### config.mk
export PLATFORM = asap7
export DESIGN_NAME = nrisc_run_ctrl_flat
export DESIGN_NICKNAME = d
export VERILOG_FILES = /design/src/rtl/nrisc_run_ctrl_if.sv /design/src/rtl/nrisc_run_ctrl.sv /design/src/flat_wrapper.sv
export SDC_FILE = /design/constraint.sdc
export NUM_CORES = 1
export LEC_CHECK = 0
export ABC_CLOCK_PERIOD_IN_PS = 777
export BUFFER_PORTS_ARGS = -buffer_cell BUFx2_ASAP7_75t_R
export CORE_MARGIN = 0.5
export CORE_UTILIZATION = 50
export CORNER = TC
export CTS_CLUSTER_DIAMETER = 5
export CTS_CLUSTER_SIZE = 10
export DETAILED_ROUTE_END_ITERATION = 7
export GPL_ROUTABILITY_DRIVEN = 1
export GPL_TIMING_DRIVEN = 0
export PLACE_DENSITY_LB_ADDON = 0.12
export REMOVE_ABC_BUFFERS = 1
export SETUP_SLACK_MARGIN = 10.0
export SYNTH_ARGS = -nofsm -noshare
export SYNTH_HDL_FRONTEND = slang
export SYNTH_SLANG_ARGS = --single-unit
### constraint.sdc
# times in ps, capacitances in fF
create_clock -name clk -period 777 [get_ports clk]
set_input_delay 116.55 -clock clk [delete_from_list [all_inputs] [get_ports clk]]
set_output_delay 116.55 -clock clk [all_outputs]
set_load 5 [all_outputs]
### src/rtl/nrisc_run_ctrl_if.sv
// rtl/nrisc_run_ctrl_if.sv - program load stream and IMEM write port of the nRisc run controller
interface nrisc_run_ctrl_if #(
    parameter int DATA_W = 8,
    parameter int ADDR_W = 8
);
    logic              LoadValid;
    logic              LoadReady;
    logic [DATA_W-1:0] LoadData;
    logic              LoadLast;
    logic              ImemWrEn;
    logic [ADDR_W-1:0] ImemWrAddr;
    logic [DATA_W-1:0] ImemWrData;

    modport master (
        output LoadValid, LoadData, LoadLast,
        input  LoadReady, ImemWrEn, ImemWrAddr, ImemWrData
    );

    modport slave (
        input  LoadValid, LoadData, LoadLast,
        output LoadReady, ImemWrEn, ImemWrAddr, ImemWrData
    );
endinterface

### src/rtl/nrisc_run_ctrl.sv
// rtl/nrisc_run_ctrl.sv - nRisc run controller: program loader, core release, event counters, halt/limit stop
module nrisc_run_ctrl #(
    parameter int DATA_W      = 8,
    parameter int ADDR_W      = 8,
    parameter int IMEM_DEPTH  = 256,
    parameter int HALT_CYCLES = 4,
    parameter int CNT_W       = 32
) (
    input  logic              clk,
    input  logic              rst,
    nrisc_run_ctrl_if.slave   loadBus,
    input  logic              Start,
    input  logic [CNT_W-1:0]  MaxCycles,
    output logic              CpuReset,
    output logic              CpuEnable,
    input  logic [ADDR_W-1:0] SaidaPC,
    input  logic              EscReg,
    input  logic              EscMem,
    input  logic              LerMem,
    output logic              Done,
    output logic              Timeout,
    output logic              Overflow,
    output logic [ADDR_W:0]   ProgLen,
    output logic [CNT_W-1:0]  CycleCount,
    output logic [CNT_W-1:0]  RegWrites,
    output logic [CNT_W-1:0]  MemWrites,
    output logic [CNT_W-1:0]  MemReads
);
    localparam int STAB_W = $clog2(HALT_CYCLES + 1);
    localparam logic [ADDR_W:0]   DEPTH_L = (ADDR_W + 1)'(IMEM_DEPTH);
    localparam logic [STAB_W-1:0] HALT_L  = STAB_W'(HALT_CYCLES);

    typedef enum logic [1:0] {IDLE, LOAD, RUN, DONE} state_t;

    state_t            state;
    logic [CNT_W-1:0]  maxLatched;
    logic              lastSeen;
    logic              firstRun;
    logic [ADDR_W-1:0] prevPC;
    logic [STAB_W-1:0] stableCnt;

    logic              transfer;
    logic [CNT_W:0]    cycPlusOne;
    logic [STAB_W-1:0] stableNext;
    logic              haltNow;
    logic              limitNow;

    function automatic logic [CNT_W-1:0] satInc(input logic [CNT_W-1:0] v, input logic en);
        return (en && (v != '1)) ? v + 1'b1 : v;
    endfunction

    assign transfer   = loadBus.LoadValid & loadBus.LoadReady;
    assign cycPlusOne = {1'b0, CycleCount} + 1'b1;

    // The first RUN cycle only captures the PC, so it never counts as a repeat.
    always_comb begin
        stableNext = '0;
        if (!firstRun && (SaidaPC == prevPC)) begin
            stableNext = stableCnt + 1'b1;
        end
        haltNow  = (stableNext == HALT_L);
        limitNow = (maxLatched != '0) && (cycPlusOne == {1'b0, maxLatched});
    end

    always_ff @(posedge clk) begin
        if (rst) begin
            state              <= IDLE;
            CpuReset           <= 1'b1;
            CpuEnable          <= 1'b0;
            loadBus.LoadReady  <= 1'b0;
            loadBus.ImemWrEn   <= 1'b0;
            loadBus.ImemWrAddr <= '0;
            loadBus.ImemWrData <= '0;
            Done               <= 1'b0;
            Timeout            <= 1'b0;
            Overflow           <= 1'b0;
            ProgLen            <= '0;
            CycleCount         <= '0;
            RegWrites          <= '0;
            MemWrites          <= '0;
            MemReads           <= '0;
            maxLatched         <= '0;
            lastSeen           <= 1'b0;
            firstRun           <= 1'b0;
            prevPC             <= '0;
            stableCnt          <= '0;
        end else begin
            loadBus.ImemWrEn <= 1'b0;
            case (state)
                IDLE, DONE: begin
                    if (Start) begin
                        state             <= LOAD;
                        loadBus.LoadReady <= 1'b1;
                        CpuReset          <= 1'b1;
                        CpuEnable         <= 1'b0;
                        Done              <= 1'b0;
                        Timeout           <= 1'b0;
                        Overflow          <= 1'b0;
                        ProgLen           <= '0;
                        CycleCount        <= '0;
                        RegWrites         <= '0;
                        MemWrites         <= '0;
                        MemReads          <= '0;
                        maxLatched        <= MaxCycles;
                        lastSeen          <= 1'b0;
                    end
                end
                LOAD: begin
                    // Release the core only once the final word has reached IMEM.
                    if (lastSeen) begin
                        state     <= RUN;
                        CpuReset  <= 1'b0;
                        CpuEnable <= 1'b1;
                        firstRun  <= 1'b1;
                        prevPC    <= '0;
                        stableCnt <= '0;
                    end else if (transfer) begin
                        if (ProgLen == DEPTH_L) begin
                            state             <= DONE;
                            Overflow          <= 1'b1;
                            Done              <= 1'b1;
                            loadBus.LoadReady <= 1'b0;
                        end else begin
                            loadBus.ImemWrEn   <= 1'b1;
                            loadBus.ImemWrAddr <= ProgLen[ADDR_W-1:0];
                            loadBus.ImemWrData <= loadBus.LoadData;
                            ProgLen            <= ProgLen + 1'b1;
                            if (loadBus.LoadLast) begin
                                loadBus.LoadReady <= 1'b0;
                                lastSeen          <= 1'b1;
                            end
                        end
                    end
                end
                RUN: begin
                    CycleCount <= satInc(CycleCount, 1'b1);
                    RegWrites  <= satInc(RegWrites, EscReg);
                    MemWrites  <= satInc(MemWrites, EscMem);
                    MemReads   <= satInc(MemReads, LerMem);
                    prevPC     <= SaidaPC;
                    firstRun   <= 1'b0;
                    stableCnt  <= stableNext;
                    if (haltNow || limitNow) begin
                        state     <= DONE;
                        Done      <= 1'b1;
                        CpuEnable <= 1'b0;
                        Timeout   <= !haltNow;
                    end
                end
                default: state <= IDLE;
            endcase
        end
    end
endmodule
### src/flat_wrapper.sv
// flat-port wrapper written by rule: the top's interface ports become plain ports
module nrisc_run_ctrl_flat 
#(
    parameter int DATA_W      = 8,
    parameter int ADDR_W      = 8,
    parameter int IMEM_DEPTH  = 256,
    parameter int HALT_CYCLES = 4,
    parameter int CNT_W       = 32
)
  (clk, rst, Start, MaxCycles, CpuReset, CpuEnable, SaidaPC, EscReg, EscMem, LerMem, Done, Timeout, Overflow, ProgLen, CycleCount, RegWrites, MemWrites, MemReads, loadBus_LoadValid, loadBus_LoadData, loadBus_LoadLast, loadBus_LoadReady, loadBus_ImemWrEn, loadBus_ImemWrAddr, loadBus_ImemWrData);
  nrisc_run_ctrl_if #(.DATA_W(DATA_W), .ADDR_W(ADDR_W)) loadBus_i ();
  input  logic clk;
  input  logic rst;
  input  logic Start;
  input  logic [CNT_W-1:0] MaxCycles;
  output logic CpuReset;
  output logic CpuEnable;
  input  logic [ADDR_W-1:0] SaidaPC;
  input  logic EscReg;
  input  logic EscMem;
  input  logic LerMem;
  output logic Done;
  output logic Timeout;
  output logic Overflow;
  output logic [ADDR_W:0] ProgLen;
  output logic [CNT_W-1:0] CycleCount;
  output logic [CNT_W-1:0] RegWrites;
  output logic [CNT_W-1:0] MemWrites;
  output logic [CNT_W-1:0] MemReads;
  input wire logic [$bits(loadBus_i.LoadValid)-1:0] loadBus_LoadValid;
  input wire logic [$bits(loadBus_i.LoadData)-1:0] loadBus_LoadData;
  input wire logic [$bits(loadBus_i.LoadLast)-1:0] loadBus_LoadLast;
  output wire logic [$bits(loadBus_i.LoadReady)-1:0] loadBus_LoadReady;
  output wire logic [$bits(loadBus_i.ImemWrEn)-1:0] loadBus_ImemWrEn;
  output wire logic [$bits(loadBus_i.ImemWrAddr)-1:0] loadBus_ImemWrAddr;
  output wire logic [$bits(loadBus_i.ImemWrData)-1:0] loadBus_ImemWrData;
  assign loadBus_i.LoadValid = loadBus_LoadValid;
  assign loadBus_i.LoadData = loadBus_LoadData;
  assign loadBus_i.LoadLast = loadBus_LoadLast;
  assign loadBus_LoadReady = loadBus_i.LoadReady;
  assign loadBus_ImemWrEn = loadBus_i.ImemWrEn;
  assign loadBus_ImemWrAddr = loadBus_i.ImemWrAddr;
  assign loadBus_ImemWrData = loadBus_i.ImemWrData;
  nrisc_run_ctrl #(.DATA_W(DATA_W), .ADDR_W(ADDR_W), .IMEM_DEPTH(IMEM_DEPTH), .HALT_CYCLES(HALT_CYCLES), .CNT_W(CNT_W)) u_core (.clk(clk), .rst(rst), .loadBus(loadBus_i), .Start(Start), .MaxCycles(MaxCycles), .CpuReset(CpuReset), .CpuEnable(CpuEnable), .SaidaPC(SaidaPC), .EscReg(EscReg), .EscMem(EscMem), .LerMem(LerMem), .Done(Done), .Timeout(Timeout), .Overflow(Overflow), .ProgLen(ProgLen), .CycleCount(CycleCount), .RegWrites(RegWrites), .MemWrites(MemWrites), .MemReads(MemReads));
endmodule
Word level (Yosys, flattened, before mapping)

Cells that the tools add are included.

Add/sub/neg operators: 7
Equality and inequality tests: 25
Mux-type cells: 52
Bitwise logic cells: 5
Reduce and logical (&&, ||, !) cells: 31

Operators with widths:

| operator                                                        | number |
|---|---|
| 32-bit case mux with 2 select lines                             | 4 |
| 32-bit two-way mux                                              | 5 |
| 32-bit by 1-bit adder with 32-bit output, second input constant | 4 |
| 32-bit != test, second input constant                           | 4 |
| 9-bit two-way mux                                               | 4 |
| 32-bit by 1-bit adder with 33-bit output, second input constant | 1 |
| 33-bit by 32-bit == test with 1-bit output                      | 1 |
| 32-bit nonzero test                                             | 1 |
| 3-bit AND reduction                                             | 7 |
| 5-bit AND reduction                                             | 4 |
| 1-bit two-way mux                                               | 19 |
| 9-bit case mux with 2 select lines                              | 1 |
| 2-bit by 1-bit != test with 1-bit output, second input constant | 8 |
| 8-bit case mux with 2 select lines                              | 1 |
| 1-bit case mux with 2 select lines                              | 6 |
| 2-bit two-way mux                                               | 5 |
| 9-bit by 1-bit adder with 9-bit output, second input constant   | 1 |
| 9-bit == test, second input constant                            | 1 |
| 8-bit == test                                                   | 1 |
| 8-bit two-way mux                                               | 1 |
| 4-bit AND reduction                                             | 2 |
| 3-bit two-way mux                                               | 2 |
| 2-bit != test, second input constant                            | 3 |
| 3-bit by 1-bit != test with 1-bit output, second input constant | 2 |
| other kinds (18)                                                | 32 |

Register bits: 207
Bits of input ports: 56
Output and inout port bits: 160
Word-level logic and storage cells: 140

Longest topological paths before layout

Gate-level depths: netlist (run 1).

Depth after elaboration: 7
Gate-level depth with buffers: 12
Mapped depth without buffers: 9

Worst setup path after synthesis (run 1)

OpenSTA, ideal clock, no wires.

Path type: register to register
Start: register u_core.MemWrites[0]
End: register u_core.MemWrites[31]
Setup time: 20.4 ps
Arrival time: 432.1 ps
Data required time: 756.6 ps
Path slack: 324.5 ps
Stages on the path, launching flop included: 10
Buffers on the path: 0
Period minus slack after synthesis: 452.5 ps
Cell sequence: DFFHQNx1 OR3x2 OR5x1 OR5x1 OR4x1 OR3x1 OR4x1 OR3x1 OA21x2 NOR2x2

Cells in the longest elaborated chain, start to end: 4

RTL lines:

| item                                                                                             | RTL line              | source |
|---|---|---|
| from (decl)                                                                                      | nrisc_run_ctrl.sv:26  | `output logic [CNT_W-1:0] MemWrites,` |
| from (signal assigned)                                                                           | nrisc_run_ctrl.sv:138 | `MemWrites <= satInc(MemWrites, EscMem);` |
| parallel branches: the longest is 4 deep, another holds 32-bit by 1-bit adder with 32-bit output | -                     |  |

Parallel ways; which one is timed is not known. The select of a mux whose other input is x is not followed.
A chain may end at the register's enable or synchronous reset.

Worst setup path in the final report (run 1)

Start: register u_core.state[1]
End: register u_core.MemWrites[29]

Cells in the longest elaborated chain, start to end: 4

RTL lines:

| item                                                                 | RTL line              | source |
|---|---|---|
| from (decl)                                                          | nrisc_run_ctrl.sv:35  | `state_t state;` |
| from (signal assigned)                                               | nrisc_run_ctrl.sv:67  | `state <= IDLE;` |
| from (signal assigned)                                               | nrisc_run_ctrl.sv:92  | `state <= LOAD;` |
| from (signal assigned)                                               | nrisc_run_ctrl.sv:111 | `state <= RUN;` |
| 2-bit == test or 2-bit zero test (tied branches)                     | nrisc_run_ctrl.sv:89  | `case (state)` |
| 2-bit OR reduction                                                   | nrisc_run_ctrl.sv:89  |  |
| 2-bit != test (no source line) or 2-bit nonzero test (tied branches) | -                     |  |
| 3-bit AND reduction (no source line)                                 | -                     |  |

Several ways; a longest one is shown, not always the timed one.

==> results by group, run 1 <==
Outcome
  • Outcome: finished clean

CTS
  • Total CTS buffers: 38
  • Clock Path Buffers: 3
  • Number of H-tree levels: 2
  • Clock Latency Late Sink: 98 ps
  • Post-CTS resize count: 0
  • Cts hold-fix bufs: 0
  • CTS root buf: BUFx4
  • CTS sink cnt: 207
  • Worst-path clk slew: about 15 ps
  • Postcts setup bufs: 0
  • CTS tree: done

Synthesis
  • Synthesis-stage register bit count: 207
  • Post-synthesis cell count: around 1.4k
  • Mapped Area: between 150 and 200 um^2
  • Mapped Avg Cell Area: approximately 0.12 um^2
  • Synth Flop Type: DFFHQNx1
  • Synth async-reset ratio: 0%
  • Seq/Total Area, Yosys: 35.4%
  • Synth warn: 1
  • Yosys cell types: 36

Cells and area
  • Final Core Density: 58.3%
  • ANT cells: 0
  • Layout area overhead: 15.8%
  • Sequential cell area: 60.4 um^2
  • Fin nets: 1654
  • Multi-input gate area: 94.8 um^2
  • Most frequent cells in the layout: BUFx2 (220), DFFHQNx1 (207), INVx1 (196), OR3x1 (142), NAND2x1 (105)
  • Most common cell after layout, fill and taps aside: BUFx2
  • FILL cells: 1910
  • Layout cell share with drive strength beyond 1: ~33%

Flow run
  • Max-Cap Viols: 0

STA
  • Clock Skew: 8.95 ps
  • F_max: around 1.6 GHz
  • Tightest Pin Transition: 198 ps
  • Final Setup Violations: 0
  • Max-slew violations: 0
  • Post-route setup slack: 134 ps
  • Slew margin rel.: 38.2%
  • Final period util: approximately 83%
  • RSZ-0062 raised after global routing: false
  • Hold Vio Cnt, Final: 0
  • Final hold slack: 50.1 ps
  • Fin crit period: 643 ps

Hold path
  • Hold depth: 2
  • Worst hold path startpoint: MaxCycles[25]
  • Worst Hold Class: input pin to register
  • End of the worst hold path: u_core.maxLatched[25]$_SDFFE_PP0P_

Routing
  • Routed WL: 3680 um
  • First-pass DRT Iterations: 3
  • Initial DRC count: approximately 250
  • Vias per inst: 7.45
  • DR WL M4: 359 um
  • Routed len/inst: ~2.1 um
  • Detailed-route via count: 13.1k
  • Post-route ant nets: 0
  • Routed wl M3: roughly 1700 um
  • WL M2: ~1500 um
  • DR DRC count: 0
  • Max layer used: M5

Floorplan
  • Io pins: 216
  • Die Area: approximately 380 um^2
  • Die H: a little under 20 um
  • Std-Cell Core Area: ~340 um^2
  • Initial Utilization: 50.4%
  • Die width: 19.5 um
  • Rows: 68

Pwr
  • Power density over the cells: roughly 6700 mW/mm^2
  • Maximum VDD drop: between 1.5 and 2 mV
  • Leak pwr: 0.191 uW

Critical path
  • CP Class: register to register
  • Largest fanout on the critical path: 17
  • Crit path DAT: 719 ps
  • CP Launch Type: register
  • Worst r2r src: u_core.state[1]$_SDFFE_PP0P_
  • Critical Path RT: 854 ps
  • R2r setup slk: 134 ps
  • Reg-to-reg critical path endpoint: u_core.MemWrites[29]$_SDFFE_PP0P_
  • Worst Setup End Kind: register
  • Worst reg-to-reg path cell count: 11

Global route
  • Largest net degree at the start of global routing: 58
  • First-pass GRT wire length: 5830 um
  • GRT Resource Usage Total: a little under an eighth
  • Vias in the first global route: 12.1k
  • Aggregate global routing overflow: 0

Placed design
  • IO Port Bufs: 215
  • Dpl hpwl: 2530 um
  • Placer Congestion: about 0.56
  • Pre-CTS setup slack: 146 ps
==> critical path, stage by stage (launching register included) <==
cell and delay [ps]:
DFFHQNx1 89, INVx1 65, AND2x2 74, BUFx12 52, OR3x1 45, AND3x1 38
NAND2x1 74, BUFx10 52, AND2x2 48, NOR2x1 27, OA21x2 30, NOR2x1 9
==> Yosys cell counts, types with 8 or more instances <==
master	n	area share [%]
NOR3x1	8	0.75
OR4x1	58	3.5
AND4x1	12	0.72
OR2x2	46	2.4
OR5x1	13	0.89
AOI21x1	82	5.6
NOR2x1	46	2.4
OAI21x1	40	2.7
AO21x1	96	4.9
AND3x1	35	1.8
OA211x2	59	4.0
AO32x1	11	0.75
AND2x2	41	2.1
BUFx2	77	3.3
DFFHQNx1	207	35
XNOR2x2	30	2.8
NAND2x1	105	5.4
OA21x2	62	3.7
INVx1	197	5.1
OR3x1	142	7.3
==> worst max path at each step <==
stage | from | end | slack, ps | depth (start not counted)
after detailed placement | u_core.state[1]$_SDFFE_PP0P_ | u_core.MemReads[20]$_SDFFE_PP0P_ | 146 | 10
after floorplan | u_core.state[1]$_SDFFE_PP0P_ | u_core.MemReads[20]$_SDFFE_PP0P_ | -32 | 9
after global routing | u_core.state[1]$_SDFFE_PP0P_ | u_core.MemWrites[29]$_SDFFE_PP0P_ | 113 | 11
final | u_core.state[1]$_SDFFE_PP0P_ | u_core.MemWrites[29]$_SDFFE_PP0P_ | 134 | 11
after CTS | u_core.state[1]$_SDFFE_PP0P_ | u_core.MemReads[20]$_SDFFE_PP0P_ | 141 | 10
after global placement | rst | u_core.Done$_SDFFE_PP0P_ | -288 | 5
==> registers in the layout, summed over array words and instances, names as in the netlist, 3 cells and up <==
register                   count
u_core.CycleCount             32
u_core.MemReads               32
u_core.MemWrites              32
u_core.RegWrites              32
u_core.maxLatched             32
u_core.ProgLen                 9
u_core.loadBus.ImemWrAddr      8
u_core.loadBus.ImemWrData      8
u_core.prevPC                  8
u_core.stableCnt               3
==> metrics by stage <==
stage / power (uW) / setup TNS [ps] / instances / area (um^2)
final: 1320 / 0 / 1760 / 197
after detailed placement: 932 / 0 / 1694 / 186
after global placement: 931 / -37979 / 1684 / 183
after global routing: 1360 / 0 / 1760 / 197
after CTS: 1320 / 0 / 1760 / 197
after floorplan: 839 / -308 / 1333 / 164
==> where the power goes <==
part           switching (uW)  internal, uW
combinational             276           218
sequential               36.5           392
clock                     138           255
==> layer usage <==
metal,track usage (%),vias to the layer above
M1,-,5226
M2,27.9,7077
M3,21.6,665
M4,4.67,146
M5,2.68,0
M6,0,0
M7,0,-
==> layout make-up <==
cell class | count | share of cell area (%)
flip-flops and latches | 207 | 30.6
repair buffers | 225 | 9.49
clock inverters | 8 | 0.333
well taps | 136 | 2.01
clock buffers | 58 | 5.10
inverters | 197 | 4.39
multi-input cells | 929 | 48.1
==> kinds of logic (layout without fill, tap and decap cells) <==
| group | after synthesis | count (layout) | share of synthesized area (%) |
|---|---|---|---|
| flip-flops | 207 | 207 | 35.4 |
| AND/OR/NAND/NOR | 519 | 519 | 28.2 |
| AO/OA/AOI/OAI | 372 | 372 | 23.9 |
| XOR/XNOR | 38 | 38 | 3.59 |
| buffers and inverters | 284 | 488 | 8.92 |
Note: power is estimated with default switching activity, not from simulation.
==> run 2: changes to the inputs <==
- ABC_CLOCK_PERIOD_IN_PS: 777 -> 619
- clock period: 777 -> 619 ps (I/O delays scaled with it)
==> run 2 against run 1 <==
Maximum frequency is 9.0% higher. Combinational power is 26% higher. Critical endpoint unchanged. Non-clock buffer count stayed put. Power is 26% higher. First-iteration DRC count is 9.4% higher. Routed wire length is 0.11% lower. Worst hold slack worse by 24 ps.
==> results by group, run 2 (synthesis results as in run 1) <==
Outcome
  • Outcome: finished clean (unchanged)

Cells and area
  • Layout cell share with drive strength beyond 1: 33.6% (was 33.4%)
  • Most common cell after layout, fill and taps aside: BUFx2 (unchanged)
  • Layout area overhead: 15.8% (about the same)
  • Most frequent cells in the layout: BUFx2 (220), DFFHQNx1 (207), INVx1 (195), OR3x1 (142), NAND2x1 (103) (was BUFx2 (220), DFFHQNx1 (207), INVx1 (196), OR3x1 (142), NAND2x1 (105))
  • ANT cells: 0 (unchanged)
  • Fin nets: 1654 (unchanged)

Global route
  • First-pass GRT wire length: 5830 um (unchanged)
  • Largest net degree at the start of global routing: 58 (unchanged)
  • Aggregate global routing overflow: 0 (unchanged)
  • GRT Resource Usage Total: 11.6% (unchanged)
  • Vias in the first global route: 12.1k (unchanged)

Critical path
  • Family with the most delay on the worst path: simple AND/OR/NAND/NOR gates (unchanged)
  • Largest fanout on the critical path: 17 (unchanged)
  • CP max stage cell: DFFHQNx1 (unchanged)
  • CP Launch Type: register (unchanged)
  • Crit path DAT: 666 ps (was 719 ps)
  • WP buf/inv: 3 (unchanged)
  • Critical Path RT: 696 ps (was 854 ps)
  • CP Class: register to register (unchanged)
  • Worst Setup End Kind: register (unchanged)
  • Largest stage delay, worst path: 91 ps (was 89 ps)
  • CP Cell Sequence: INVx2 -> AND2x2 -> BUFx12 -> OR3x1 -> AND3x1 -> NAND2x2 -> BUFx10 -> AND2x2 -> NOR2x1 -> OA21x2 -> NOR2x1 (was INVx1 -> AND2x2 -> BUFx12 -> OR3x1 -> AND3x1 -> NAND2x1 -> BUFx10 -> AND2x2 -> NOR2x1 -> OA21x2 -> NOR2x1)

Flow run
  • Max-Cap Viols: 0 (unchanged)

CTS
  • Clock Path Buffers: 3 (unchanged)
  • Postcts setup bufs: 0 (unchanged)
  • CTS tree: done (unchanged)
  • Number of H-tree levels: 2 (unchanged)
  • Clock Latency Late Sink: 98 ps (about the same)
  • CTS root buf: BUFx4 (unchanged)
  • CTS sink cnt: 207 (unchanged)
  • Worst-path clk slew: 15 ps (about the same)
  • Total CTS buffers: 38 (unchanged)

Routing
  • Initial DRC count: 268 (was 245)
  • Detailed-route via count: 13.2k (was 13.1k)
  • Routed WL: 3680 um (about the same)
  • Routed wl M3: 1670 um (about the same)
  • First-pass DRT Iterations: 3 (unchanged)
  • WL M2: 1540 um (was 1530 um)
  • Routed len/inst: 2.09 um (about the same)
  • DR WL M4: 347 um (was 359 um)
  • Vias per inst: 7.48 (was 7.45)
  • Post-route ant nets: 0 (unchanged)
  • DR DRC count: 0 (unchanged)

Pwr
  • Total power: 1650 uW (was 1320 uW)
  • Sequential power share: 32.5% (was 32.6%)
  • Clk pwr share: 29.8% (was 29.9%)
  • Sw frac: 34.3% (was 34.2%)
  • Sw Pwr: 568 uW (was 450 uW)
  • Leak pwr: 0.191 uW (about the same)
  • Comb power frac: 37.6% (was 37.5%)
  • Power density over the cells: 8380 mW/mm^2 (was 6670 mW/mm^2)
  • Internal: 1090 uW (was 865 uW)
  • Maximum VDD drop: 1.99 mV (was 1.58 mV)

Placed design
  • Pre-CTS setup slack: -11.5 ps (was 146 ps)
  • IO Port Bufs: 215 (unchanged)
  • Dpl hpwl: 2530 um (unchanged)
  • Placer Congestion: 0.562 (unchanged)

STA
  • Fin crit period: 590 ps (was 643 ps)
  • Post-route setup slack: 29.5 ps (was 134 ps)
  • RSZ-0062 raised after global routing: false (unchanged)
  • Tightest Pin Transition: 202 ps (was 198 ps)
  • Slew margin rel.: 36.9% (was 38.2%)
  • Final period util: 95.2% (was 82.7%)
  • Final Setup Violations: 0 (unchanged)
  • Max-slew violations: 0 (unchanged)
  • F_max: 1.70 GHz (was 1.56 GHz)
  • Hold Vio Cnt, Final: 0 (unchanged)
  • Clock Skew: 8.64 ps (was 8.95 ps)

Hold path
  • Worst Hold Class: input pin to register (unchanged)

Floorplan
  • Io pins: 216 (unchanged)
  • Initial Utilization: 50.4% (unchanged)
  • Std-Cell Core Area: 338 um^2 (unchanged)
  • Die H: 19.5 um (unchanged)
  • Die width: 19.5 um (unchanged)
  • Die Area: 378 um^2 (unchanged)
  • Rows: 68 (unchanged)
[run 2: cell types whose count changed in the layout (fill, tap and decap cells not counted)]
| cell | previous run | this run |
|---|---|---|
| NAND2x1 | 105 | 103 |
| INVx1 | 196 | 195 |
| NAND2x2 | 0 | 2 |
| INVx2 | 0 | 1 |
[run 2: worst paths after layout]
kind	start	end	slack [ps]	cells after the start
hold reg to reg	u_core.MemReads[31]$_SDFFE_PP0P_	u_core.MemReads[31]$_SDFFE_PP0P_	58	1
setup reg to reg	u_core.state[1]$_SDFFE_PP0P_	u_core.MemWrites[29]$_SDFFE_PP0P_	29	11
setup / recovery	u_core.state[1]$_SDFFE_PP0P_	u_core.MemWrites[29]$_SDFFE_PP0P_	29	11
hold / removal	MaxCycles[25]	u_core.maxLatched[25]$_SDFFE_PP0P_	27	2
[run 2: metal layers]
layer	part of all wire [%]	up-vias	global-route usage, %
M1	-	5226	-
M2	42	7119	27.9
M3	45	668	21.6
M4	9.4	148	4.67
M5	3.2	0	2.68
M6	0	0	0
M7	0	-	0
[run 2: power groups by stage]
stage	clock (uW)	combinational [uW]	sequential [uW]
finish	494	622	538
global route	515	652	542
CTS	498	623	538
detailed placement	0	619	550
global placement	0	618	550
floorplan	0	510	543
[run 2: worst reg2reg max path, delay by kind of cell, from the launching register on]
kind | cells | stage delay (ps)
and+or+nand+nor | 7 | 300
buffers and inverters | 3 | 147
DFF | 1 | 91
AOI/OAI and AO/OA | 1 | 30
[run 2: repair_timing]
item | in CTS | in global routing
setup endpoints to repair | 32 | 34
hold buffers | 0 | 0
endpoints found under the hold margin | 0 | 0
resized for setup | 1 | 2
[run 2: through the flow]
| stage | setup TNS, ps | instances | hold slack, ps | cell area (um^2) | utilization, % |
|---|---|---|---|---|---|
| 2_1_floorplan | -16338 | 1333 | 54.6 | 164 | - |
| 3_3_place_gp | -63593 | 1684 | 57.9 | 183 | 54.2 |
| 3_5_place_dp | -46.9 | 1694 | 58.2 | 186 | 55.1 |
| 4_1_cts | 0 | 1760 | 21.1 | 197 | 58.3 |
| 5_1_grt | 0 | 1760 | 16.2 | 197 | 58.3 |
| 6_report | 0 | 1760 | 26.5 | 197 | 58.3 |
[run 2: layout make-up]
type,instances,area [um^2]
Clock inverter,8,0.656
Multi-Input combinational cell,929,94.9
Timing Repair Buffer,225,18.7
Clock buffer,58,10.0
Inverter,197,8.66
Tap cell,136,3.97
Fill cell,1912,141
Sequential cell,207,60.4
==> run 3: changes to the inputs <==
- ABC_CLOCK_PERIOD_IN_PS: 619 -> 510
- clock period: 619 -> 510 ps (I/O delays scaled with it)
==> run 3 against run 2 <==
Register-to-register slack worse by 4 ps. Clock power is 21% higher. Core utilization is 0.57 points higher. Routed wire length is 1.4% higher. Critical path depth is 2 lower. Clock skew is 0.14 ps lower. Via count is 0.37% higher. Maximum frequency is 22% higher. Count of clock-buffer cells in the layout stayed put. Largest cell class unchanged. Sequential cell count stayed put.
==> results by group, run 3 (synthesis results as in run 1) <==
Flow run
  • Max-Cap Viols: 0 (unchanged)

STA
  • Max-slew violations: 0 (unchanged)
  • Post-route setup slack: 25.1 ps (was 29.5 ps)
  • Clock Skew: 8.50 ps (was 8.64 ps)
  • F_max: 2.06 GHz (was 1.70 GHz)
  • Final Setup Violations: 0 (unchanged)
  • Final period util: 95.1% (was 95.2%)
  • Slew margin rel.: 47.6% (was 36.9%)
  • Fin crit period: 485 ps (was 590 ps)
  • RSZ-0062 raised after global routing: false (unchanged)
  • Hold Vio Cnt, Final: 0 (unchanged)
  • Tightest Pin Transition: 168 ps (was 202 ps)

Critical path
  • Largest fanout on the critical path: 8 (was 17)
  • Reg-to-reg critical path endpoint: u_core.MemWrites[31]$_SDFFE_PP0P_ (was u_core.MemWrites[29]$_SDFFE_PP0P_)
  • Largest stage delay, worst path: 70 ps (was 91 ps)
  • CP Launch Type: register (unchanged)
  • Worst reg-to-reg path cell count: 9 (was 11)
  • CP max stage cell: OR5x1 (was DFFHQNx1)
  • CP Class: register to register (unchanged)
  • CP Cell Sequence: OR3x2 -> OR5x1 -> OR5x1 -> OR4x2 -> OR3x1 -> OR4x1 -> OR3x1 -> OA21x2 -> NOR2x2 (was INVx2 -> AND2x2 -> BUFx12 -> OR3x1 -> AND3x1 -> NAND2x2 -> BUFx10 -> AND2x2 -> NOR2x1 -> OA21x2 -> NOR2x1)
  • Worst Setup End Kind: register (unchanged)
  • R2r setup slk: 25 ps (was 29 ps)
  • Crit path DAT: 565 ps (was 666 ps)
  • Critical Path RT: 590 ps (was 696 ps)
  • Worst r2r src: u_core.MemWrites[0]$_SDFFE_PP0P_ (was u_core.state[1]$_SDFFE_PP0P_)

Pwr
  • Sequential power share: 32.0% (was 32.5%)
  • Maximum VDD drop: 2.47 mV (was 1.99 mV)
  • Sw frac: 34.3% (about the same)
  • Clk pwr share: 29.5% (was 29.8%)
  • Internal: 1340 uW (was 1090 uW)
  • Sw Pwr: 697 uW (was 568 uW)
  • Leak pwr: 0.194 uW (was 0.191 uW)
  • Comb power frac: 38.5% (was 37.6%)
  • Power density over the cells: 10200 mW/mm^2 (was 8380 mW/mm^2)

Hold path
  • Worst hold path startpoint: loadBus_LoadData[7] (was MaxCycles[25])
  • Worst Hold Class: input pin to register (unchanged)
  • End of the worst hold path: u_core.loadBus.ImemWrData[7]$_SDFFE_PP0P_ (was u_core.maxLatched[25]$_SDFFE_PP0P_)
  • Hold depth: 2 (unchanged)

Routing
  • Vias per inst: 7.44 (was 7.48)
  • Detailed-route via count: 13.2k (about the same)
  • Initial DRC count: 257 (was 268)
  • DR DRC count: 0 (unchanged)
  • WL M2: 1550 um (was 1540 um)
  • Routed WL: 3730 um (was 3680 um)
  • First-pass DRT Iterations: 4 (was 3)
  • Routed len/inst: 2.10 um (was 2.09 um)
  • Routed wl M3: 1690 um (was 1670 um)
  • DR WL M4: 364 um (was 347 um)
  • Post-route ant nets: 0 (unchanged)

CTS
  • Number of H-tree levels: 2 (unchanged)
  • Clock Path Buffers: 3 (unchanged)
  • CTS sink cnt: 207 (unchanged)
  • Worst-path clk slew: 15 ps (about the same)
  • Total CTS buffers: 38 (unchanged)
  • Clock Latency Late Sink: 98 ps (about the same)
  • CTS tree: done (unchanged)
  • CTS root buf: BUFx4 (unchanged)

Floorplan
  • Io pins: 216 (unchanged)
  • Die width: 19.5 um (unchanged)
  • Std-Cell Core Area: 338 um^2 (unchanged)
  • Rows: 68 (unchanged)
  • Die Area: 378 um^2 (unchanged)
  • Initial Utilization: 50.4% (unchanged)
  • Die H: 19.5 um (unchanged)

Cells and area
  • Most common cell after layout, fill and taps aside: BUFx2 (unchanged)
  • Fin nets: 1670 (was 1654)
  • FILL cells: 1902 (was 1912)
  • Most frequent cells in the layout: BUFx2 (222), DFFHQNx1 (206), INVx1 (194), OR3x1 (141), NAND2x1 (101) (was BUFx2 (220), DFFHQNx1 (207), INVx1 (195), OR3x1 (142), NAND2x1 (103))
  • ANT cells: 0 (unchanged)
  • Final Cell Area: 199 um^2 (was 197 um^2)
  • Layout cell share with drive strength beyond 1: 34.8% (was 33.6%)
  • Multi-input gate area: 95.5 um^2 (was 94.9 um^2)
  • Layout area overhead: 17.0% (was 15.8%)
  • Sequential cell area: 60.4 um^2 (about the same)

Global route
  • GRT Resource Usage Total: 11.7% (was 11.6%)
  • First-pass GRT wire length: 5900 um (was 5830 um)
  • Largest net degree at the start of global routing: 58 (unchanged)
  • Aggregate global routing overflow: 0 (unchanged)
  • Vias in the first global route: 12.2k (was 12.1k)

Placed design
  • IO Port Bufs: 215 (unchanged)
  • Area after DPL: 186 um^2 (unchanged)
  • Placer Congestion: 0.562 (unchanged)
  • Dpl hpwl: 2530 um (unchanged)
  • Pre-CTS setup slack: -121 ps (was -11.5 ps)

Outcome
  • Outcome: finished clean (unchanged)
[run 3: cell type report]
| type | count | area share (%) |
|---|---|---|
| clock inverter | 8 | 0.329 |
| timing repair buffer | 239 | 10.0 |
| sequential | 207 | 30.3 |
| tap | 136 | 1.99 |
| clock buffer | 58 | 5.04 |
| multi-input combinational | 931 | 47.9 |
| inverter | 197 | 4.36 |
[run 3: what timing repair did]
action | CTS | global route
hold buffers | 0 | 2
setup buffers | 8 | 4
setup endpoints to repair | 191 | 53
hold endpoints to repair | 0 | 2
pin swaps | 4 | 2
gates cloned | 2 | 0
gates resized for setup | 12 | 5
[run 3: worst max path at each step]
stage,from,to,cells after the start
2_1_floorplan,u_core.state[1]$_SDFFE_PP0P_,u_core.MemReads[20]$_SDFFE_PP0P_,9
3_3_place_gp,rst,u_core.Done$_SDFFE_PP0P_,5
3_5_place_dp,u_core.state[1]$_SDFFE_PP0P_,u_core.MemReads[20]$_SDFFE_PP0P_,10
4_1_cts,u_core.RegWrites[0]$_SDFFE_PP0P_,u_core.RegWrites[30]$_SDFFE_PP0P_,9
5_1_grt,u_core.state[0]$_SDFFE_PP0P_,u_core.MemWrites[16]$_SDFFE_PP0P_,10
6_report,u_core.MemWrites[0]$_SDFFE_PP0P_,u_core.MemWrites[31]$_SDFFE_PP0P_,9
[run 3: per-stage QoR]
stage               hold slack [ps]  setup TNS [ps]  power, uW  std cells  utilization [%]
floorplan                      54.6          -32296       1280       1333                -
global placement               57.9          -83550       1420       1684             54.2
detailed placement             58.2          -11597       1420       1694             55.1
CTS                            4.74               0       2030       1770             58.7
global route                 0.0948               0       2100       1776             58.9
finish                         10.1               0       2030       1776             58.9
[run 3: critical path: cells and delay by family (launching register included)]
kind             cells  cell delay, ps
flip-flops           1              62
AO/OA/AOI/OAI        1              22
AND/OR/NAND/NOR      8             382
[run 3: power groups by stage]
stage	clock network (uW)	logic [uW]	registers, uW
after floorplan	0	619	659
after global placement	0	751	667
after detailed placement	0	752	668
after CTS	605	774	654
after global routing	625	819	655
final	599	782	651
[run 3: metal layers]
layer / GRT usage [%] / share of wire [%] / vias up
M5: 2.68 / 3.3 / 0
M3: 22.0 / 45 / 684
M4: 4.67 / 9.8 / 149
M1: - / - / 5263
M7: 0 / 0 / -
M2: 28.3 / 42 / 7114
M6: 0 / 0 / 0
